Note: the PDK is modified. The flow below ran on ASAP7 with modified .lib files, in which the cells' delays, pin capacitances and power were randomly rescaled. The results are therefore not those of the original ASAP7. The other PDK files (.lef, .gds, wire RC) are unchanged.

[src/rtl/hyperbus_burst_ctrl.sv]
// HyperBus master: CA phase, fixed/variable initial latency, linear burst read/write,
// byte-masked writes, zero-latency register writes and read timeout recovery.
module hyperbus_burst_ctrl #(
   parameter int TACC_COUNT    = 6,
   parameter int FIXED_LATENCY = 0,
   parameter int MAX_BURST     = 16,
   parameter int RESET_COUNT   = 4,
   parameter int TIMEOUT       = 64,
   parameter int CSHI_COUNT    = 2,
   localparam int LW           = $clog2(MAX_BURST)
) (
   input  logic          clk,
   input  logic          rst,
   input  logic          req_valid,
   output logic          req_ready,
   input  logic          req_we,
   input  logic          req_reg,
   input  logic [31:0]   req_adr,
   input  logic [LW-1:0] req_len_m1,
   input  logic          wdat_valid,
   output logic          wdat_ready,
   input  logic [15:0]   wdat,
   input  logic [1:0]    wmask,
   output logic          rdat_valid,
   output logic [15:0]   rdat,
   output logic          done,
   output logic [1:0]    status,
   output logic          hbus_ck,
   output logic          hbus_rstn,
   output logic          hbus_csn,
   output logic [7:0]    hbus_dq_o,
   output logic          hbus_dq_oe,
   input  logic [7:0]    hbus_dq_i,
   output logic          hbus_rwds_o,
   output logic          hbus_rwds_oe,
   input  logic          hbus_rwds_i
);

   localparam int CW = $clog2(4*TACC_COUNT + RESET_COUNT + CSHI_COUNT + 8);
   localparam int TW = $clog2(TIMEOUT + 1);

   typedef enum logic [2:0] {S_RESET, S_IDLE, S_CMD, S_LAT, S_WRITE, S_READ, S_GAP} state_t;

   state_t          state, state_n;
   logic [CW-1:0]   cnt;
   logic [47:0]     ca_q;
   logic            we_q, reg_q, lat2x;
   logic [LW-1:0]   len_q, wcnt;
   logic            wph;
   logic [7:0]      wlo, rd_hi;
   logic            mlo;
   logic [TW-1:0]   tmo;
   logic            rwds_prev, rwds_edge;
   logic            ck_q;
   logic            fin;
   logic [1:0]      fin_st;
   logic [CW-1:0]   lat_last;

   assign rwds_edge = hbus_rwds_i ^ rwds_prev;
   assign lat_last  = lat2x ? CW'(4*TACC_COUNT - 1) : CW'(2*TACC_COUNT - 1);
   assign hbus_rstn = (state != S_RESET);
   assign hbus_ck   = ck_q;

   always_ff @(posedge clk or posedge rst) begin
      if (rst) state <= S_RESET;
      else     state <= state_n;
   end

   always_comb begin
      state_n      = state;
      req_ready    = 1'b0;
      wdat_ready   = 1'b0;
      hbus_csn     = 1'b1;
      hbus_dq_oe   = 1'b0;
      hbus_rwds_oe = 1'b0;
      hbus_dq_o    = 8'h00;
      hbus_rwds_o  = 1'b0;
      fin          = 1'b0;
      fin_st       = 2'b00;
      case (state)
         S_RESET: if (cnt == CW'(RESET_COUNT - 1)) state_n = S_IDLE;
         S_IDLE: begin
            req_ready = 1'b1;
            if (req_valid) state_n = S_CMD;
         end
         S_CMD: begin
            hbus_csn   = 1'b0;
            hbus_dq_oe = 1'b1;
            hbus_dq_o  = ca_q[47:40];
            if (cnt == CW'(5)) state_n = (we_q && reg_q) ? S_WRITE : S_LAT;
         end
         S_LAT: begin
            hbus_csn = 1'b0;
            if (cnt == lat_last) state_n = we_q ? S_WRITE : S_READ;
         end
         S_WRITE: begin
            hbus_csn     = 1'b0;
            hbus_dq_oe   = 1'b1;
            hbus_rwds_oe = ~reg_q;
            if (!wph) begin
               if (wdat_valid) begin
                  wdat_ready  = 1'b1;
                  hbus_dq_o   = wdat[15:8];
                  hbus_rwds_o = wmask[1];
               end else begin
                  // underrun: mask the dead beat and close the burst
                  hbus_rwds_o = 1'b1;
                  fin         = 1'b1;
                  fin_st      = 2'b10;
                  state_n     = S_GAP;
               end
            end else begin
               hbus_dq_o   = wlo;
               hbus_rwds_o = mlo;
               if (wcnt == len_q) begin
                  fin     = 1'b1;
                  state_n = S_GAP;
               end
            end
         end
         S_READ: begin
            hbus_csn = 1'b0;
            if (rwds_edge) begin
               if (!hbus_rwds_i && wcnt == len_q) begin
                  fin     = 1'b1;
                  state_n = S_GAP;
               end
            end else if (tmo == TW'(1)) begin
               fin     = 1'b1;
               fin_st  = 2'b01;
               state_n = S_GAP;
            end
         end
         S_GAP: if (cnt == CW'(CSHI_COUNT - 1)) state_n = S_IDLE;
         default: state_n = S_RESET;
      endcase
   end

   always_ff @(posedge clk or posedge rst) begin
      if (rst) begin
         cnt        <= '0;
         ca_q       <= '0;
         we_q       <= 1'b0;
         reg_q      <= 1'b0;
         len_q      <= '0;
         lat2x      <= 1'b0;
         wcnt       <= '0;
         wph        <= 1'b0;
         wlo        <= 8'h00;
         mlo        <= 1'b0;
         rd_hi      <= 8'h00;
         tmo        <= '0;
         rwds_prev  <= 1'b0;
         ck_q       <= 1'b0;
         rdat       <= 16'h0000;
         rdat_valid <= 1'b0;
         done       <= 1'b0;
         status     <= 2'b00;
      end else begin
         cnt       <= (state_n != state) ? '0 : cnt + 1'b1;
         rwds_prev <= hbus_rwds_i;
         // CK only runs while staying inside the active phases, so it starts and ends low
         ck_q       <= (state inside {S_CMD, S_LAT, S_WRITE, S_READ} &&
                        state_n inside {S_CMD, S_LAT, S_WRITE, S_READ}) ? ~ck_q : 1'b0;
         rdat_valid <= (state == S_READ) && rwds_edge && !hbus_rwds_i;
         done       <= fin;
         if (fin) status <= fin_st;

         if (state == S_IDLE && req_valid) begin
            ca_q  <= {~req_we, req_reg, 1'b1, req_adr[31:3], 13'h0000, req_adr[2:0]};
            we_q  <= req_we;
            reg_q <= req_reg;
            len_q <= req_len_m1;
         end

         if (state == S_CMD) begin
            ca_q <= ca_q << 8;
            if (cnt == CW'(2)) lat2x <= (FIXED_LATENCY != 0) || hbus_rwds_i;
         end

         if (state == S_CMD || state == S_LAT) begin
            wph  <= 1'b0;
            wcnt <= '0;
            tmo  <= TW'(TIMEOUT);
         end

         if (state == S_WRITE) begin
            if (!wph && wdat_valid) begin
               wph <= 1'b1;
               wlo <= wdat[7:0];
               mlo <= wmask[0];
            end else if (wph) begin
               wph  <= 1'b0;
               wcnt <= wcnt + 1'b1;
            end
         end

         if (state == S_READ) begin
            if (rwds_edge) begin
               tmo <= TW'(TIMEOUT);
               if (hbus_rwds_i) rd_hi <= hbus_dq_i;
               else begin
                  rdat <= {rd_hi, hbus_dq_i};
                  wcnt <= wcnt + 1'b1;
               end
            end else begin
               tmo <= tmo - 1'b1;
            end
         end
      end
   end

endmodule

[config.mk]
export PLATFORM = asap7
export DESIGN_NAME = hyperbus_burst_ctrl
export DESIGN_NICKNAME = d
export VERILOG_FILES = /design/src/rtl/hyperbus_burst_ctrl.sv
export SDC_FILE = /design/constraint.sdc
export NUM_CORES = 1
export LEC_CHECK = 0
export ABC_AREA = 1
export BUFFER_PORTS_ARGS = -buffer_cell BUFx2_ASAP7_75t_R
export CORE_UTILIZATION = 51
export CORNER = TC
export DETAILED_ROUTE_END_ITERATION = 8
export PLACE_DENSITY = 0.83
export SKIP_CTS_REPAIR_TIMING = 1
export SLEW_MARGIN = 15
export SYNTH_ARGS = -nofsm -noshare
export SYNTH_HDL_FRONTEND = slang
export SYNTH_SLANG_ARGS = --single-unit
export TC_NLDM_LIB_FILES = /design/modified/asap7sc7p5t_AO_RVT_TT_nldm_211120.lib /design/modified/asap7sc7p5t_INVBUF_RVT_TT_nldm_220122.lib /design/modified/asap7sc7p5t_OA_RVT_TT_nldm_211120.lib /design/modified/asap7sc7p5t_SIMPLE_RVT_TT_nldm_211120.lib /design/modified/asap7sc7p5t_SEQ_RVT_TT_nldm_220123.lib
[constraint.sdc]
# times in ps, capacitances in fF
create_clock -name clk -period 410 [get_ports clk]
set_input_delay 41 -clock clk [delete_from_list [all_inputs] [get_ports clk]]
set_output_delay 41 -clock clk [all_outputs]
set_load 1 [all_outputs]
[asap7_excerpts/config.mk]
# Excerpt of asap7/config.mk
# A value set with ?= is a default, which the design's own settings replace.
export DONT_USE_CELLS          = *x1p*_ASAP7* *xp*_ASAP7*
export DONT_USE_CELLS          += SDF* ICG*
export IO_PLACER_H             ?= M4
export IO_PLACER_V             ?= M5
export MIN_ROUTING_LAYER       ?= M2
export MIN_CLK_ROUTING_LAYER   ?= M4
export MAX_ROUTING_LAYER       ?= M7
[asap7_excerpts/tech.lef]
# Excerpt of asap7/lef/asap7_tech_1x_201209.lef
LAYER M2
  TYPE ROUTING ;
  DIRECTION HORIZONTAL ;
  WIDTH 0.018 ;
  PITCH 0.045 0.036 ;
END M2
LAYER M3
  TYPE ROUTING ;
  DIRECTION VERTICAL ;
  PITCH 0.036 ;
  WIDTH 0.018 ;
END M3
LAYER M4
  TYPE ROUTING ;
  DIRECTION HORIZONTAL ;
  PITCH 0.048 ;
  WIDTH 0.024 ;
END M4
LAYER M5
  TYPE ROUTING ;
  DIRECTION VERTICAL ;
  PITCH 0.048 ;
  WIDTH 0.024 ;
END M5
LAYER M6
  TYPE ROUTING ;
  DIRECTION HORIZONTAL ;
  PITCH 0.064 ;
  WIDTH 0.032 ;
END M6
LAYER M7
  TYPE ROUTING ;
  DIRECTION VERTICAL ;
  PITCH 0.064 ;
  WIDTH 0.032 ;
  TYPE ROUTING ;
  DIRECTION VERTICAL ;
END M7
# Excerpt of asap7/lef/asap7sc7p5t_28_R_1x_220121a.lef
SITE asap7sc7p5t
  CLASS CORE ;
  SIZE 0.054 BY 0.270 ;
END asap7sc7p5t
[asap7_excerpts/setRC.tcl]
# Excerpt of asap7/setRC.tcl
# kohm/um and fF/um, for estimates until the routed wires are extracted.
set_layer_rc -layer M2 -resistance 4.62311E-02 -capacitance 1.84542E-01
set_layer_rc -layer M3 -resistance 3.63251E-02 -capacitance 1.53955E-01
set_layer_rc -layer M4 -resistance 2.03083E-02 -capacitance 1.89434E-01
set_layer_rc -layer M5 -resistance 1.93005E-02 -capacitance 1.71593E-01
set_layer_rc -layer M6 -resistance 1.18619E-02 -capacitance 1.76146E-01
set_layer_rc -layer M7 -resistance 1.25311E-02 -capacitance 1.47030E-01
set_wire_rc -signal -resistance 3.23151E-02 -capacitance 1.73323E-01
set_wire_rc -clock -resistance 5.13971E-02 -capacitance 1.44549E-01
[asap7_excerpts/modified/cells.lib]
/* Modified .lib (not the original ASAP7 values) */
/* An excerpt, not the whole library; the values are the modified ones that the flow read. It holds,
   for a selection of cell families, the type with the most instances after synthesis of the first
   run. It also covers part of the worst setup path after synthesis of the first run. Some of that
   path's arcs have their delay table, with only the index points near the path's slews and loads.
   Where several tables fit an arc's edges, the slowest sets its delay; tables that set no delay on
   this path are left out. Further tables are examples, with their first few index points only.
   Units and nominal conditions, the same in each file, are given once. Other cells, attributes and
   tables are omitted. */
/* /design/modified/asap7sc7p5t_AO_RVT_TT_nldm_211120.lib (modified) */
library (asap7sc7p5t_AO_RVT_TT_nldm_211120) {
  delay_model : table_lookup;
  capacitive_load_unit (1,ff);
  leakage_power_unit : "1pW";
  time_unit : "1ps";
  voltage_unit : "1V";
  nom_voltage : 0.7;
  lu_table_template (delay_template_7x7_x1) {
    variable_1 : input_net_transition;
    variable_2 : total_output_net_capacitance;
  }
  cell (AO21x1_ASAP7_75t_R) {
    area : 0.08748;
    leakage_power () {
      value : 103.133;
    }
    pin (Y) {
      direction : output;
      function : "(A1 * A2) + (B)";
    }
    pin (A1) {
      direction : input;
      capacitance : 0.533784;
      rise_capacitance : 0.533784;
      fall_capacitance : 0.52558;
    }
    pin (A2) {
      direction : input;
      capacitance : 0.547219;
      rise_capacitance : 0.547219;
      fall_capacitance : 0.546826;
    }
    pin (B) {
      direction : input;
      capacitance : 0.547908;
      rise_capacitance : 0.54193;
      fall_capacitance : 0.547908;
    }
  }
  cell (AO21x2_ASAP7_75t_R) {
    area : 0.10206;
    pin (Y) {
      direction : output;
      function : "(A1 * A2) + (B)";
      timing () {
        related_pin : "B";
        timing_sense : positive_unate;
        timing_type : combinational;
        when : "(!A1 * A2)";
        cell_rise (delay_template_7x7_x1) {
          index_1 ("10, 20, 40, 80");
          index_2 ("1.44, 2.88, 5.76");
          values ( \
            "11.1663, 13.2748, 17.089", \
            "13.2433, 15.3348, 19.1705", \
            "16.4941, 18.5678, 22.5076", \
            "20.8668, 23.0947, 26.9795" \
          );
        }
      }
    }
    pin (A1) {
      direction : input;
      capacitance : 0.534085;
      rise_capacitance : 0.534085;
      fall_capacitance : 0.526815;
    }
    pin (A2) {
      direction : input;
      capacitance : 0.548928;
      rise_capacitance : 0.548928;
      fall_capacitance : 0.548542;
    }
    pin (B) {
      direction : input;
      capacitance : 0.549548;
      rise_capacitance : 0.542598;
      fall_capacitance : 0.549548;
    }
  }
}
/* /design/modified/asap7sc7p5t_INVBUF_RVT_TT_nldm_220122.lib (modified) */
library (asap7sc7p5t_INVBUF_RVT_TT_nldm_211120) {
  lu_table_template (delay_template_7x7_x1) {
    variable_1 : input_net_transition;
    variable_2 : total_output_net_capacitance;
  }
  power_lut_template (power_template_7x7_x1) {
    variable_1 : input_transition_time;
    variable_2 : total_output_net_capacitance;
  }
  cell (BUFx2_ASAP7_75t_R) {
    area : 0.0729;
    leakage_power () {
      value : 95.4982;
    }
    pin (Y) {
      direction : output;
      function : "A";
    }
    pin (A) {
      direction : input;
      capacitance : 0.678534;
      rise_capacitance : 0.678534;
      fall_capacitance : 0.678472;
    }
  }
  cell (BUFx6f_ASAP7_75t_R) {
    area : 0.1458;
    pin (Y) {
      direction : output;
      function : "A";
      timing () {
        related_pin : "A";
        timing_sense : positive_unate;
        timing_type : combinational;
        cell_fall (delay_template_7x7_x1) {
          index_1 ("5, 10");
          index_2 ("2.88, 5.76, 11.52, 23.04");
          values ( \
            "9.03781, 10.3195, 12.4625, 16.2879", \
            "10.0809, 11.3636, 13.5111, 17.3423" \
          );
        }
      }
    }
    pin (A) {
      direction : input;
      capacitance : 1.52764;
      rise_capacitance : 1.52615;
      fall_capacitance : 1.52764;
    }
  }
  cell (INVx1_ASAP7_75t_R) {
    area : 0.04374;
    leakage_power () {
      value : 65.4833;
    }
    pin (Y) {
      direction : output;
      function : "!A";
      internal_power () {
        related_pin : "A";
        rise_power (power_template_7x7_x1) {
          index_1 ("5, 10");
          index_2 ("0.72, 1.44");
          values ( \
            "0.188443, 0.193373", \
            "0.180167, 0.184819" \
          );
        }
      }
    }
    pin (A) {
      direction : input;
      capacitance : 0.626127;
      rise_capacitance : 0.626127;
      fall_capacitance : 0.625843;
    }
  }
  cell (INVx3_ASAP7_75t_R) {
    area : 0.0729;
    pin (Y) {
      direction : output;
      function : "!A";
      timing () {
        related_pin : "A";
        timing_sense : negative_unate;
        timing_type : combinational;
        cell_fall (delay_template_7x7_x1) {
          index_1 ("40, 80, 160");
          index_2 ("2.88, 5.76");
          values ( \
            "11.4725, 15.7922", \
            "15.1086, 21.1174", \
            "19.693, 27.9919" \
          );
        }
      }
    }
    pin (A) {
      direction : input;
      capacitance : 1.78453;
      rise_capacitance : 1.7834;
      fall_capacitance : 1.78453;
    }
  }
}
/* /design/modified/asap7sc7p5t_OA_RVT_TT_nldm_211120.lib (modified) */
library (asap7sc7p5t_OA_RVT_TT_nldm_211120) {
  lu_table_template (delay_template_7x7_x1) {
    variable_1 : input_net_transition;
    variable_2 : total_output_net_capacitance;
  }
  cell (OA21x2_ASAP7_75t_R) {
    area : 0.10206;
    leakage_power () {
      value : 163.596;
    }
    pin (Y) {
      direction : output;
      function : "(A1 * B) + (A2 * B)";
      timing () {
        related_pin : "B";
        timing_sense : positive_unate;
        timing_type : combinational;
        when : "(A1 * !A2)";
        cell_rise (delay_template_7x7_x1) {
          index_1 ("5, 10");
          index_2 ("1.44, 2.88");
          values ( \
            "11.7681, 13.7541", \
            "12.3895, 14.3746" \
          );
        }
      }
    }
    pin (A1) {
      direction : input;
      capacitance : 0.54359;
      rise_capacitance : 0.536202;
      fall_capacitance : 0.54359;
    }
    pin (A2) {
      direction : input;
      capacitance : 0.573193;
      rise_capacitance : 0.572246;
      fall_capacitance : 0.573193;
    }
    pin (B) {
      direction : input;
      capacitance : 0.561201;
      rise_capacitance : 0.561201;
      fall_capacitance : 0.553809;
    }
  }
}
/* /design/modified/asap7sc7p5t_SIMPLE_RVT_TT_nldm_211120.lib (modified) */
library (asap7sc7p5t_SIMPLE_RVT_TT_nldm_211120) {
  lu_table_template (delay_template_7x7_x1) {
    variable_1 : input_net_transition;
    variable_2 : total_output_net_capacitance;
  }
  power_lut_template (power_template_7x7_x1) {
    variable_1 : input_transition_time;
    variable_2 : total_output_net_capacitance;
  }
  cell (AND2x2_ASAP7_75t_R) {
    area : 0.08748;
    leakage_power () {
      value : 118.331;
    }
    pin (Y) {
      direction : output;
      function : "(A * B)";
      timing () {
        related_pin : "A";
        timing_sense : positive_unate;
        timing_type : combinational;
        cell_rise (delay_template_7x7_x1) {
          index_1 ("5, 10, 20");
          index_2 ("1.44, 2.88");
          values ( \
            "15.6973, 18.5918", \
            "16.6758, 19.5616", \
            "18.5406, 21.4215" \
          );
        }
      }
    }
    pin (A) {
      direction : input;
      capacitance : 0.488159;
      rise_capacitance : 0.488159;
      fall_capacitance : 0.474804;
    }
    pin (B) {
      direction : input;
      capacitance : 0.531585;
      rise_capacitance : 0.531285;
      fall_capacitance : 0.531585;
    }
  }
  cell (NAND2x1_ASAP7_75t_R) {
    area : 0.08748;
    leakage_power () {
      value : 127.73;
    }
    pin (Y) {
      direction : output;
      function : "(!A) + (!B)";
      timing () {
        related_pin : "A";
        timing_sense : negative_unate;
        timing_type : combinational;
        cell_rise (delay_template_7x7_x1) {
          index_1 ("5, 10");
          index_2 ("0.72, 1.44, 2.88");
          values ( \
            "9.54693, 12.274, 17.593", \
            "11.1251, 13.9417, 19.2429" \
          );
        }
      }
      internal_power () {
        related_pin : "B";
        rise_power (power_template_7x7_x1) {
          index_1 ("5, 10");
          index_2 ("0.72, 1.44, 2.88");
          values ( \
            "0.244308, 0.254026, 0.261897", \
            "0.234696, 0.242311, 0.251118" \
          );
        }
      }
    }
    pin (A) {
      direction : input;
      capacitance : 1.02979;
      rise_capacitance : 1.02979;
      fall_capacitance : 0.99213;
    }
    pin (B) {
      direction : input;
      capacitance : 1.02994;
      rise_capacitance : 1.0284;
      fall_capacitance : 1.02994;
    }
  }
  cell (NOR2x1_ASAP7_75t_R) {
    area : 0.08748;
    leakage_power () {
      value : 99.296;
    }
    pin (Y) {
      direction : output;
      function : "(!A * !B)";
    }
    pin (A) {
      direction : input;
      capacitance : 1.1015;
      rise_capacitance : 1.06012;
      fall_capacitance : 1.1015;
    }
    pin (B) {
      direction : input;
      capacitance : 1.1189;
      rise_capacitance : 1.1189;
      fall_capacitance : 1.11618;
    }
  }
  cell (NOR2x2_ASAP7_75t_R) {
    area : 0.1458;
    pin (Y) {
      direction : output;
      function : "(!A * !B)";
      timing () {
        related_pin : "B";
        timing_sense : negative_unate;
        timing_type : combinational;
        cell_rise (delay_template_7x7_x1) {
          index_1 ("5, 10");
          index_2 ("5.76, 11.52");
          values ( \
            "16.8417, 27.9896", \
            "18.4631, 29.6315" \
          );
        }
      }
    }
    pin (A) {
      direction : input;
      capacitance : 2.12387;
      rise_capacitance : 2.0489;
      fall_capacitance : 2.12387;
    }
    pin (B) {
      direction : input;
      capacitance : 2.25591;
      rise_capacitance : 2.25591;
      fall_capacitance : 2.24787;
    }
  }
  cell (OR3x1_ASAP7_75t_R) {
    area : 0.08748;
    leakage_power () {
      value : 108.665;
    }
    pin (Y) {
      direction : output;
      function : "(A) + (B) + (C)";
      timing () {
        related_pin : "A";
        timing_sense : positive_unate;
        timing_type : combinational;
        cell_fall (delay_template_7x7_x1) {
          index_1 ("5, 10, 20");
          index_2 ("0.72, 1.44, 2.88");
          values ( \
            "14.1602, 16.1372, 19.4042", \
            "14.7321, 16.7097, 19.9663", \
            "16.3107, 18.2836, 21.5362" \
          );
        }
      }
    }
    pin (A) {
      direction : input;
      capacitance : 0.656575;
      rise_capacitance : 0.656575;
      fall_capacitance : 0.654247;
    }
    pin (B) {
      direction : input;
      capacitance : 0.613899;
      rise_capacitance : 0.601335;
      fall_capacitance : 0.613899;
    }
    pin (C) {
      direction : input;
      capacitance : 0.614216;
      rise_capacitance : 0.60048;
      fall_capacitance : 0.614216;
    }
  }
  cell (TIEHIx1_ASAP7_75t_R) {
    area : 0.04374;
    leakage_power () {
      value : 1.14865;
    }
    pin (H) {
      direction : output;
      function : "1";
    }
  }
  cell (XOR2x2_ASAP7_75t_R) {
    area : 0.16038;
    leakage_power () {
      value : 201.008;
    }
    pin (Y) {
      direction : output;
      function : "(A * !B) + (!A * B)";
      timing () {
        related_pin : "A";
        timing_sense : positive_unate;
        timing_type : combinational;
        when : "!B";
        cell_rise (delay_template_7x7_x1) {
          index_1 ("5, 10, 20");
          index_2 ("1.44, 2.88, 5.76");
          values ( \
            "20.3816, 23.8383, 29.7624", \
            "21.449, 24.9032, 30.8273", \
            "23.428, 26.8662, 32.7696" \
          );
        }
      }
    }
    pin (A) {
      direction : input;
      capacitance : 1.02213;
      rise_capacitance : 0.931453;
      fall_capacitance : 1.02213;
    }
    pin (B) {
      direction : input;
      capacitance : 1.07895;
      rise_capacitance : 1.07895;
      fall_capacitance : 1.07041;
    }
  }
}
/* /design/modified/asap7sc7p5t_SEQ_RVT_TT_nldm_220123.lib (modified) */
library (asap7sc7p5t_SEQ_RVT_TT_nldm_220123) {
  lu_table_template (delay_template_7x7) {
    variable_1 : input_net_transition;
    variable_2 : total_output_net_capacitance;
  }
  power_lut_template (passive_power_template_7x1) {
    variable_1 : input_transition_time;
  }
  cell (DFFASRHQNx1_ASAP7_75t_R) {
    area : 0.37908;
    leakage_power () {
      value : 398.206;
    }
    pin (QN) {
      direction : output;
      function : "IQN";
      timing () {
        related_pin : "CLK";
        timing_sense : non_unate;
        timing_type : rising_edge;
        cell_rise (delay_template_7x7) {
          index_1 ("5, 10");
          index_2 ("2.88, 5.76, 11.52");
          values ( \
            "48.7512, 59.3315, 77.5403", \
            "50.0478, 60.6288, 78.8377" \
          );
        }
      }
    }
    pin (CLK) {
      direction : input;
      capacitance : 0.495302;
      rise_capacitance : 0.495302;
      fall_capacitance : 0.493373;
      internal_power () {
        when : "(!D * !RESETN * !SETN * !QN)";
        rise_power (passive_power_template_7x1) {
          index_1 ("5, 10");
          values ( \
            "0.259004, 0.256185" \
          );
        }
      }
    }
    pin (D) {
      direction : input;
      capacitance : 0.600997;
      rise_capacitance : 0.600997;
      fall_capacitance : 0.597868;
    }
    pin (RESETN) {
      direction : input;
      capacitance : 0.791575;
      rise_capacitance : 0.791575;
      fall_capacitance : 0.788937;
    }
    pin (SETN) {
      direction : input;
      capacitance : 1.15501;
      rise_capacitance : 1.15265;
      fall_capacitance : 1.15501;
    }
    ff (IQN,IQNN) {
      clear : "!SETN";
      clocked_on : "CLK";
      next_state : "!D";
      preset : "!RESETN";
    }
  }
}
The following results are with the modified .lib, not the original.
* Use of the excerpt's cells after synthesis of the first run *
cells by type
  cell                           count  area of all instances (um2)
  INVx1                          111    4.855
  DFFASRHQNx1                    105    39.803
  NAND2x1                        54     4.724
  OR3x1                          52     4.549
  BUFx2                          34     2.479
  OA21x2                         32     3.266
  AO21x1                         32     2.799
  AND2x2                         27     2.362
  NOR2x1                         17     1.487
  XOR2x2                         5      0.802
  BUFx6f                         2      0.292
  AO21x2                         2      0.204
  NOR2x2                         1      0.146
  INVx3                          1      0.073
  TIEHIx1                        1      0.044
  types not in the excerpt (18)  106    12.860
  all cells                      582    80.744

* Cell delays on the worst setup path before layout of the first run *
Ideal clock, no wire load.

launch
  path type = register to register
  launch clock arrival = 0.0 ps

arcs
  cell         timing arc  edges         input transition (ps)  output load (fF)  arc delay (ps)  output arrival (ps)
  DFFASRHQNx1  CLK to QN   rise to rise  0.0                    6.15              59.3            59.3
  INVx3        A to Y      rise to fall  49.8                   4.34              14.8            74.0
  OR3x1        A to Y      fall to fall  16.5                   1.53              17.9            91.9
  BUFx6f       A to Y      fall to fall  9.8                    8.14              12.2            104.2
  NOR2x2       B to Y      fall to rise  7.9                    7.04              20.3            124.4
  AO21x2       B to Y      rise to rise  34.5                   2.27              16.8            141.2
  INVx2        A to Y      rise to fall  10.0                   1.83              6.3             147.5
  OR3x1        A to Y      fall to fall  6.7                    1.68              16.9            164.4
  AO21x1       A1 to Y     fall to fall  10.3                   0.63              13.4            177.8
  INVx1        A to Y      fall to rise  6.5                    0.56              5.4             183.1
  OA21x2       B to Y      rise to rise  6.1                    0.60              10.7            193.9

at the end point
  data arrival time = 193.9 ps
  data required time = 396.4 ps
  path slack = 202.5 ps

The following results are with the modified .lib, not the original.
==> results of run 1 <==
==> layout by cell type, fill, tap and decap left out, types with 2 or more instances in the layout <==
cell type                  n
INVx1_ASAP7_75t_R        111
DFFASRHQNx1_ASAP7_75t_R  105
TIEHIx1_ASAP7_75t_R      105
BUFx2_ASAP7_75t_R        104
NAND2x1_ASAP7_75t_R       54
OR3x1_ASAP7_75t_R         52
AO21x1_ASAP7_75t_R        32
OA21x2_ASAP7_75t_R        32
AND2x2_ASAP7_75t_R        27
AO32x1_ASAP7_75t_R        26
NOR2x1_ASAP7_75t_R        17
AO221x1_ASAP7_75t_R       12
OA211x2_ASAP7_75t_R       11
OR2x2_ASAP7_75t_R         10
OAI21x1_ASAP7_75t_R       10
BUFx4_ASAP7_75t_R          9
AOI221x1_ASAP7_75t_R       8
INVx2_ASAP7_75t_R          7
XOR2x2_ASAP7_75t_R         5
OAI22x1_ASAP7_75t_R        4
AOI21x1_ASAP7_75t_R        4
AND3x1_ASAP7_75t_R         4
BUFx3_ASAP7_75t_R          4
INVx3_ASAP7_75t_R          3
AO21x2_ASAP7_75t_R         2
OR4x1_ASAP7_75t_R          2
XNOR2x2_ASAP7_75t_R        2
BUFx6f_ASAP7_75t_R         2
BUFx16f_ASAP7_75t_R        2
==> path summary, 6_finish.rpt <==
check | slack (ps) | endpoint | start | cells after the start
hold reg to reg | 39 | status[0] | status[0] | 1
hold / removal | 5 | rwds_prev | hbus_rwds_i | 1
min in group asynchronous | 30 | wlo[2] | rst | 2
setup / recovery | 81 | hbus_dq_o[4] | state[0] | 6
max in group asynchronous | 278 | tmo[2] | rst | 3
setup reg to reg | 101 | cnt[2] | state[0] | 9
==> cell type report <==
type,instances,area (um2)
clock inverters,3,0.437
fillers,821,60.1
clock buffers,13,1.85
well taps,92,2.68
repair buffers,108,7.93
multi-input cells,320,32.7
tie cells,105,4.59
flip-flops and latches,105,39.8
inverters,120,5.45
==> cells in the mapped netlist (all sizes together), types with 5 or more instances <==
master | number | area share
INV | 120 | 0.067
OR3 | 52 | 0.056
OAI21 | 10 | 0.014
OR2 | 10 | 0.011
OA21 | 32 | 0.040
BUF | 36 | 0.034
NOR2 | 18 | 0.020
AO21 | 34 | 0.037
XOR2 | 5 | 0.0099
AO221 | 12 | 0.022
AND3 | 5 | 0.0056
OA211 | 11 | 0.016
NAND2 | 54 | 0.059
AO32 | 26 | 0.038
AND2 | 27 | 0.029
DFFASRHQN | 105 | 0.49
AOI221 | 8 | 0.020
==> worst max-delay path, delay by kind of cell (launching register included) <==
kind                   cells  cell delay, ps
AND/OR/NAND/NOR            2              59
AO/OA/AOI/OAI              1              25
buffers and inverters      3             100
flip-flops                 1              60
==> cell families after synthesis <==
kind of cell / Yosys count / synth area share
other cells: 1 / 0.000542
xor+xnor: 8 / 0.0161
compound gates: 143 / 0.204
flops: 105 / 0.493
buf+inv: 156 / 0.101
simple gates: 169 / 0.185
==> routing by layer <==
layer,GRT usage,up-vias
M7,0,-
M6,0,0
M5,0.0329,0
M4,0.0307,52
M3,0.185,439
M2,0.215,3232
M1,-,2175
==> through the flow <==
stage	worst slack (ps)	instances	power [mW]	utilization	area, um2
after global routing	67.9	866	1.06	0.613	95.5
after detailed placement	108	850	0.824	0.599	93.2
final	80.9	866	1.03	0.613	95.5
after floorplan	129	686	0.771	-	85.3
after CTS	83.3	866	1.03	0.613	95.5
after global placement	118	850	0.814	0.599	93.2
==> where the power goes <==
group	switching (mW)	internal, mW	total [mW]
combinational	0.226	0.218	0.445
sequential	0.0485	0.327	0.375
clock	0.110	0.0961	0.206
==> sequential cells by signal, indices dropped and copies added (netlist names), 2 cells and up <==
| register | count |
|---|---|
| len_q | 4 |
| cnt | 6 |
| status | 2 |
| ca_q | 38 |
| rdat | 16 |
| wcnt | 4 |
| state | 3 |
| wlo | 8 |
| rd_hi | 8 |
| tmo | 7 |
==> flow_metrics.env, run 1 <==
export IMPL_tritoncts="done"
export IMPL_worstPathMaxFanout=18
export IMPL_transition_time_at_the_pin_with_the_least_slew_margin_ps=231
export IMPL_globalRoute_totalOverflow=0
export IMPL_timing_fmax_mhz=3040
export IMPL_power_static_leakage_nw=68.6
export IMPL_cts_htree_levels=3
export IMPL_dieWidth_um=14.6
export IMPL_top_signal_layer_used="M5"
export IMPL_die_h_um=14.6
export IMPL_number_of_buffers_inserted_during_clock_tree_synthesis=9
export IMPL_viasPerCell=6.81
export IMPL_first_pass_grt_wire_length_mm=2.59
export IMPL_syn_mean_instance_area_um2=0.139
export IMPL_synthesis_instances=582
export IMPL_layout_drive_gt1_share=0.289
export IMPL_ir_worst_vdd_mv=3.10
export IMPL_m3RoutedLength_um=783
export IMPL_min_period_over_period=0.803
export IMPL_insertion_delay_of_the_later_clocked_pin_in_the_worst_skew_pair_ps=39
export IMPL_status="complete, no violations"
export IMPL_crit_slowest_cell="DFFASRHQNx1_ASAP7_75t_R"
export IMPL_drt_initial_drc_count=179
export IMPL_max_capacitance_violation_count=0
export IMPL_detail_route_wl_per_cell_um=1.84
export IMPL_worst_slew_margin_rel=0.278
export IMPL_weighted_congestion_at_the_end_of_routability_driven_global_placement=0.602
export IMPL_dominantRegCellSynth="DFFASRHQNx1_ASAP7_75t_R"
export IMPL_synthDistinctLibCells=33
export IMPL_timing_critical_path_required_ps=369
export IMPL_grt_max_degree=76
export IMPL_timing_hold_ws_ps=4.78
export IMPL_timing_setup_critical_path_class="reg -> out"
export IMPL_drt_antenna_violating_nets=0
export IMPL_drc=0
export IMPL_synth_seq_cells=105
export IMPL_worst_setup_sp_type="register"
export IMPL_cts_sinks=105
export IMPL_insertedDiodeCount=0
export IMPL_drt_pass1_iter_count=4
export IMPL_report_final_setup_viol=0
export IMPL_grt_pass1_vias=5430
export IMPL_synth_cell_area_um2=80.7
export IMPL_grt_usage=0.0941
export IMPL_nets=838
export IMPL_critical_path_arrival_ps=288
export IMPL_critical_path_endpoint_type="output port"
export IMPL_vias=5898
export IMPL_layout_area_overhead_vs_synth_pct=18.2
export IMPL_fin_tns_setup_ps=0
export IMPL_slew_violations=0
export IMPL_ctsLongestPathBuffers=2
export IMPL_clock_tree_root_cell="BUFx4_ASAP7_75t_R"
export IMPL_wl_mm=1.60
export IMPL_fp_coreArea_um2=156
export IMPL_timing_critical_path_slowest_cell_delay_ps=60
export IMPL_critical_path_cell_chain="INVx1 -> OR3x1 -> OR3x1 -> INVx1 -> AO221x1 -> BUFx2"
export IMPL_synth_async_reset_ratio=1.00
export IMPL_fin_skew_ps=3.84
export IMPL_finalHoldViolations=0
export IMPL_dp_final_hpwl_mm=1.22
export IMPL_floorplan_initialDensity=0.519
export IMPL_holdCritPathClass="in -> reg"
export IMPL_rsz_0062_raised_after_global_routing="false"
export IMPL_m4_length_um=209
export IMPL_io_buffers=104
export IMPL_p_per_area_mw_per_mm2=10800
export IMPL_num_io_pins=105
export IMPL_row_count=46
export IMPL_clkTransAtPathRegs_ps=18
export IMPL_fin_crit_ps=329
export IMPL_fp_dieArea_um2=213
export IMPL_warnings_synthesis=1
export IMPL_m2Wirelength_um=540
export IMPL_synth_sequential_area_ratio=0.493
Power figures use the tool's default switching activity.
==> run 2, diff against run 1 <==
- PLACE_DENSITY: 0.83 -> 0.85
- clock period: 410 -> 270 ps (I/O delays scaled with it)
The following results are with the modified .lib, not the original.
==> run 2 against run 1 <==
Compared with the run above:
- the flow now finishes with violations (negative hold slack)
- power is 51% higher
- critical path depth stayed put
- sequential cell count stayed put
- register-to-register slack worse by 83 ps
- largest cell class unchanged
- largest power group unchanged
==> flow_metrics.env, run 2 (synthesized netlist as in run 1, its figures left out) <==
export IMPL_nets=880
export IMPL_worstPathMaxFanout=18
export IMPL_power_total_mw=1.55
export IMPL_number_of_buffers_inserted_during_clock_tree_synthesis=9
export IMPL_grt_max_degree=106
export IMPL_num_io_pins=105
export IMPL_detail_route_wl_per_cell_um=1.85
export IMPL_insertedDiodeCount=0
export IMPL_drc=0
export IMPL_crit_top_cell="OR3x1_ASAP7_75t_R"
export IMPL_viasPerCell=6.68
export IMPL_cts_htree_levels=3
export IMPL_register_to_register_setup_slack_ps=19
export IMPL_cts_sinks=105
export IMPL_fp_dieArea_um2=213
export IMPL_die_h_um=14.6
export IMPL_dieWidth_um=14.6
export IMPL_critical_path_arrival_ps=232
export IMPL_max_capacitance_violation_count=0
export IMPL_status="finished with violations"
export IMPL_holdCritPathClass="in -> async"
export IMPL_wl_mm=1.68
export IMPL_final_cell_mix="BUFx2_ASAP7_75t_R, INVx1_ASAP7_75t_R, DFFASRHQNx1_ASAP7_75t_R, TIEHIx1_ASAP7_75t_R, NAND2x1_ASAP7_75t_R"
export IMPL_fin_crit_ps=259
export IMPL_insertion_delay_of_the_later_clocked_pin_in_the_worst_skew_pair_ps=40
export IMPL_timing_setup_critical_path_class="reg -> out"
export IMPL_floorplan_initialDensity=0.519
export IMPL_worstRegToRegCells=8
export IMPL_clock_tree_root_cell="BUFx4_ASAP7_75t_R"
export IMPL_power_static_leakage_nw=70.6
export IMPL_io_buffers=104
export IMPL_p_per_area_mw_per_mm2=15800
export IMPL_fp_coreArea_um2=156
export IMPL_slew_violations=0
export IMPL_timing_critical_path_slowest_cell_delay_ps=62
export IMPL_timing_critical_path_required_ps=243
export IMPL_top_regs="ca_q: 38 flops, rdat: 16 flops"
export IMPL_crit_slowest_cell="DFFASRHQNx1_ASAP7_75t_R"
export IMPL_ctsLongestPathBuffers=2
export IMPL_dp_final_hpwl_mm=1.24
export IMPL_critical_path_endpoint_type="output port"
export IMPL_top_register="ca_q"
export IMPL_worst_setup_sp_type="register"
export IMPL_row_count=46
export IMPL_tritoncts="done"
export IMPL_violations="negative hold slack"
export IMPL_timing_hold_ws_ps=-1.38
export IMPL_clkTransAtPathRegs_ps=19
export IMPL_fillCellCount=747
export IMPL_first_pass_grt_wire_length_mm=2.64
export IMPL_worst_slew_margin_rel=0.438
export IMPL_final_util=0.630
export IMPL_globalRoute_totalOverflow=0
export IMPL_largest_register_ff_count=38
export IMPL_vias=6063
export IMPL_grt_usage=0.0958
export IMPL_critical_path_reg2reg_startpoint="state[0]"
export IMPL_drt_pass1_iter_count=4
export IMPL_drt_antenna_violating_nets=0
export IMPL_layout_area_overhead_vs_synth_pct=21.5
export IMPL_ir_worst_vdd_mv=4.65
export IMPL_mostFrequentLayoutCell="BUFx2_ASAP7_75t_R"
export IMPL_transition_time_at_the_pin_with_the_least_slew_margin_ps=180
export IMPL_grt_pass1_vias=5631
export IMPL_timing_fmax_mhz=3860
export IMPL_rsz_0062_raised_after_global_routing="false"
export IMPL_drt_initial_drc_count=164
export IMPL_critical_path_cell_chain="INVx1 -> OR3x1 -> OR3x1 -> INVx3 -> AO221x1 -> BUFx2"
export IMPL_finalHoldViolations=2
export IMPL_fin_skew_ps=4.21
export IMPL_layout_drive_gt1_share=0.327
export IMPL_report_final_setup_viol=0
export IMPL_critical_path_reg2reg_endpoint="ca_q[45]"
export IMPL_min_period_over_period=0.960
export IMPL_weighted_congestion_at_the_end_of_routability_driven_global_placement=0.614
run 2: worst max path at each step:
stage / from / to / slack, ps
after floorplan: rst / ca_q[0] / 3
after global placement: state[1] / hbus_dq_o[0] / 34
after detailed placement: state[1] / hbus_dq_o[1] / 26
after CTS: state[1] / hbus_dq_o[1] / -19
after global routing: state[0] / hbus_dq_o[1] / 0.2
final: state[0] / hbus_dq_o[1] / 11
run 2: routing by layer:
layer  global-route usage  vias up  wire length (um)
M1                      -     2260                 -
M2                  0.207     3282               557
M3                  0.195      457               860
M4                 0.0394       64               218
M5                 0.0283        0                47
M6                      0        0                 0
M7                      0        -                 0
run 2: final cells by class:
cell class / instances / area, um2 / area share
Sequential cell: 105 / 39.8 / 0.406
Multi-Input combinational cell: 320 / 32.7 / 0.333
Timing Repair Buffer: 150 / 11.1 / 0.113
Inverter: 120 / 5.47 / 0.0557
Tie cell: 105 / 4.59 / 0.0468
Tap cell: 92 / 2.68 / 0.0273
Clock buffer: 13 / 1.50 / 0.0153
Clock inverter: 3 / 0.219 / 0.00223
run 2: report_power, final:
group	internal, mW	leakage, nW	switching [mW]
clock network	0.112	1.62	0.160
logic	0.348	45.1	0.362
registers	0.497	23.8	0.0682
total	0.957	70.6	0.590
run 2: worst max-delay path: cells and delay by family (launching register included):
kind	cells	cell delay, ps
flops	1	62
simple gates	2	54
buf+inv	3	52
compound gates	1	20
run 2: stage by stage:
step	instance area, um2	TNS (ps)	worst slack [ps]	hold WS (ps)	instances
global route	98.1	0	0.159	2.27	908
CTS	95.3	-143	-18.8	-11.3	870
global placement	93.6	0	34.4	32.9	854
floorplan	85.3	0	3.07	19.2	686
finish	98.1	0	10.8	-1.38	908
detailed placement	93.6	0	26.2	32.7	854
==> run 3, diff against run 2 <==
- ABC_AREA: 1 -> not set
- CORE_UTILIZATION: 51 -> 30
- PLACE_DENSITY: 0.85 -> 0.59
The following results are with the modified .lib, not the original.
==> run 3 against run 2 <==
Compared with the run above:
- the flow now finishes without violations
- final cell count shrank 3.6%
- clock skew down 0.42 ps
- critical path depth stayed put
- sequential share of layout area up 0.079 points
- area after synthesis fell by 2.7%
- combinational power rose by 31%
- critical endpoint is now hbus_dq_o[5]
- via count is 7.8% lower
- sequential power is 29% higher
- design area decreased by 0.19%
- wire length fell by 4.4%
==> flow_metrics.env, run 3 <==
export IMPL_grt_max_degree=49
export IMPL_p_per_area_mw_per_mm2=20100
export IMPL_timing_critical_path_slowest_cell_delay_ps=62
export IMPL_weighted_congestion_at_the_end_of_routability_driven_global_placement=0.549
export IMPL_worstPathMaxFanout=35
export IMPL_share_clk_of_total_power=0.158
export IMPL_cts_htree_levels=3
export IMPL_final_design_area_excluding_fillers_um2=97.9
export IMPL_clock_tree_root_cell="BUFx4_ASAP7_75t_R"
export IMPL_m3RoutedLength_um=722
export IMPL_drc=0
export IMPL_layout_cells_non_filler=875
export IMPL_mostFrequentLayoutCell="BUFx2_ASAP7_75t_R"
export IMPL_timing_critical_path_required_ps=243
export IMPL_critical_path_cell_chain="INVx1 -> BUFx3 -> AND3x1 -> BUFx3 -> AO222x2 -> BUFx2"
export IMPL_die_h_um=18.2
export IMPL_comb_power_share=0.472
export IMPL_synthesis_instances=519
export IMPL_status="complete, no violations"
export IMPL_critical_path_reg2reg_startpoint="wcnt[0]"
export IMPL_holdCritPathClass="in -> reg"
export IMPL_p_switching_mw=0.707
export IMPL_internal_power_mw=1.26
export IMPL_critical_path_arrival_ps=231
export IMPL_wl_mm=1.61
export IMPL_final_cell_mix="BUFx2_ASAP7_75t_R, DFFASRHQNx1_ASAP7_75t_R, TIEHIx1_ASAP7_75t_R"
export IMPL_globalRoute_totalOverflow=0
export IMPL_post_place_instance_area_um2=93.6
export IMPL_min_period_over_period=0.954
export IMPL_ctsLongestPathBuffers=2
export IMPL_register_to_register_setup_slack_ps=32
export IMPL_synth_async_reset_ratio=1.00
export IMPL_number_of_buffers_inserted_during_clock_tree_synthesis=9
export IMPL_floorplan_initialDensity=0.306
export IMPL_synth_sequential_area_ratio=0.506
export IMPL_num_io_pins=105
export IMPL_insertion_delay_of_the_later_clocked_pin_in_the_worst_skew_pair_ps=39
export IMPL_slew_violations=0
export IMPL_vias=5590
export IMPL_top_register="ca_q"
export IMPL_worstPathBufferInverterCount=4
export IMPL_endpoint="hbus_dq_o[5]"
export IMPL_most_numerous_cell_in_the_yosys_netlist="DFFASRHQNx1_ASAP7_75t_R"
export IMPL_synthTopCellsByArea="DFFASRHQNx1_ASAP7_75t_R, NAND2x1_ASAP7_75t_R, OA21x2_ASAP7_75t_R, INVx1_ASAP7_75t_R, OA211x2_ASAP7_75t_R"
export IMPL_drt_antenna_violating_nets=0
export IMPL_multi_input_area_um2=33.4
export IMPL_insertedDiodeCount=0
export IMPL_synth_area_leader_cell="DFFASRHQNx1_ASAP7_75t_R"
export IMPL_fillCellCount=1272
export IMPL_detail_route_wl_per_cell_um=1.84
export IMPL_post_synth_top_area_fraction=0.506
export IMPL_critical_path_reg2reg_endpoint="cnt[2]"
export IMPL_layout_drive_gt1_share=0.386
export IMPL_setup_ws_ps=12.4
export IMPL_worst_setup_sp_type="register"
export IMPL_critical_path_cell_count=6
export IMPL_top_regs="ca_q: 38 flops, rdat: 16 flops"
export IMPL_dieWidth_um=18.2
export IMPL_grt_usage=0.0592
export IMPL_report_final_setup_viol=0
export IMPL_crit_slowest_cell="DFFASRHQNx1_ASAP7_75t_R"
export IMPL_grt_pass1_vias=5002
export IMPL_worst_slew_margin_rel=0.638
export IMPL_ir_worst_vdd_mv=6.26
export IMPL_m4_length_um=117
export IMPL_crit_top_cell="BUFx3_ASAP7_75t_R"
export IMPL_nets=822
export IMPL_fin_skew_ps=3.79
export IMPL_warnings_synthesis=1
export IMPL_io_buffers=104
export IMPL_crit_startpoint="state[1]"
export IMPL_m2Wirelength_um=701
export IMPL_critical_path_endpoint_type="output port"
export IMPL_largest_register_ff_count=38
export IMPL_clkTransAtPathRegs_ps=19
export IMPL_row_count=59
export IMPL_synth_seq_cells=105
export IMPL_timing_fmax_mhz=3880
export IMPL_fin_tns_setup_ps=0
export IMPL_cts_sinks=105
export IMPL_ys_top_cells_by_count="DFFASRHQNx1_ASAP7_75t_R, INVx1_ASAP7_75t_R, NAND2x1_ASAP7_75t_R, OA21x2_ASAP7_75t_R, OR2x2_ASAP7_75t_R"
export IMPL_worstRegToRegCells=6
export IMPL_viasPerCell=6.39
export IMPL_timing_hold_ws_ps=3.65
export IMPL_power_static_leakage_nw=71.9
export IMPL_numPlacedInstances=834
export IMPL_drt_initial_drc_count=186
export IMPL_fin_crit_ps=258
export IMPL_syn_mean_instance_area_um2=0.151
export IMPL_first_pass_grt_wire_length_mm=2.53
export IMPL_synthDistinctLibCells=36
export IMPL_dp_final_hpwl_mm=1.18
export IMPL_fp_coreArea_um2=257
export IMPL_finalHoldViolations=0
export IMPL_tritoncts="done"
export IMPL_timing_setup_critical_path_class="reg -> out"
export IMPL_post_place_ws_ps=35.6
export IMPL_power_frac_seq=0.370
export IMPL_layout_area_overhead_vs_synth_pct=24.6
export IMPL_synth_cell_area_um2=78.6
export IMPL_max_capacitance_violation_count=0
export IMPL_rsz_0062_raised_after_global_routing="false"
export IMPL_dominantRegCellSynth="DFFASRHQNx1_ASAP7_75t_R"
export IMPL_fp_dieArea_um2=331
export IMPL_drt_pass1_iter_count=4
export IMPL_sw_frac_of_total=0.360
export IMPL_transition_time_at_the_pin_with_the_least_slew_margin_ps=116
export IMPL_critical_path_top_delay_family="buffers and inverters"
export IMPL_area_of_all_sequential_standard_cells_um2=39.8
-- run 3: cell types whose count changed after synthesis, moves of 10 or more --
cell                 before  now
INVx1_ASAP7_75t_R       111   69
OR3x1_ASAP7_75t_R        52   10
AO32x1_ASAP7_75t_R       26    2
AND2x2_ASAP7_75t_R       27    7
AO21x1_ASAP7_75t_R       32   14
OR2x2_ASAP7_75t_R        10   27
AOI21x1_ASAP7_75t_R       4   17
OA211x2_ASAP7_75t_R      11   24
OA21x2_ASAP7_75t_R       32   45
AND4x1_ASAP7_75t_R        0   12
AND3x1_ASAP7_75t_R        4   14
-- run 3: cell type report --
type / count / share of cell area
clock buffer: 11 / 0.0159
clock inverter: 4 / 0.00849
tie: 105 / 0.0469
timing repair buffer: 146 / 0.112
sequential: 105 / 0.407
tap: 118 / 0.0351
multi-input combinational: 314 / 0.341
inverter: 72 / 0.0338
-- run 3: per-layer routing --
layer | vias up | part of all wire | track usage
M1 | 2147 | - | -
M2 | 3127 | 0.44 | 0.152
M3 | 245 | 0.45 | 0.106
M4 | 71 | 0.073 | 0.0185
M5 | 0 | 0.043 | 0.0172
M6 | 0 | 0 | 0
M7 | - | 0 | 0
-- run 3: per-stage QoR --
step                      utilization  total power, mW
final                           0.381             1.97
after detailed placement        0.364             1.66
after floorplan                     -             1.50
after global placement          0.364             1.66
after global routing            0.381             2.05
after CTS                       0.373             1.97
-- run 3: power by group through the flow --
stage / clock (mW) / sequential, mW / combinational (mW)
after floorplan: 0 / 0.724 / 0.774
after global placement: 0 / 0.738 / 0.923
after detailed placement: 0 / 0.739 / 0.926
after CTS: 0.314 / 0.729 / 0.928
after global routing: 0.329 / 0.738 / 0.980
final: 0.310 / 0.727 / 0.928
-- run 3: kinds of logic after synthesis --
| logic type | count (synthesis) | synth area share |
|---|---|---|
| compound gates | 137 | 0.205 |
| xor+xnor | 11 | 0.0224 |
| buf+inv | 99 | 0.0675 |
| flops | 105 | 0.506 |
| other cells | 1 | 0.000557 |
| simple gates | 166 | 0.198 |
-- run 3: worst min path at each step --
stage / startpoint / to / slack (ps) / depth (start not counted)
after floorplan: hbus_rwds_i / rwds_prev / 19 / 0
after global placement: rst / mlo / 31 / 2
after detailed placement: rst / wlo[7] / 31 / 2
after CTS: rst / mlo / -13 / 2
after global routing: hbus_dq_i[5] / rdat[5] / 0.3 / 3
final: wdat[2] / wlo[2] / 4 / 3
-- run 3: worst min-delay path, cell delays in order --
cell and delay (ps):
BUFx2_ASAP7_75t_R 8, OR2x2_ASAP7_75t_R 11, OA21x2_ASAP7_75t_R 8
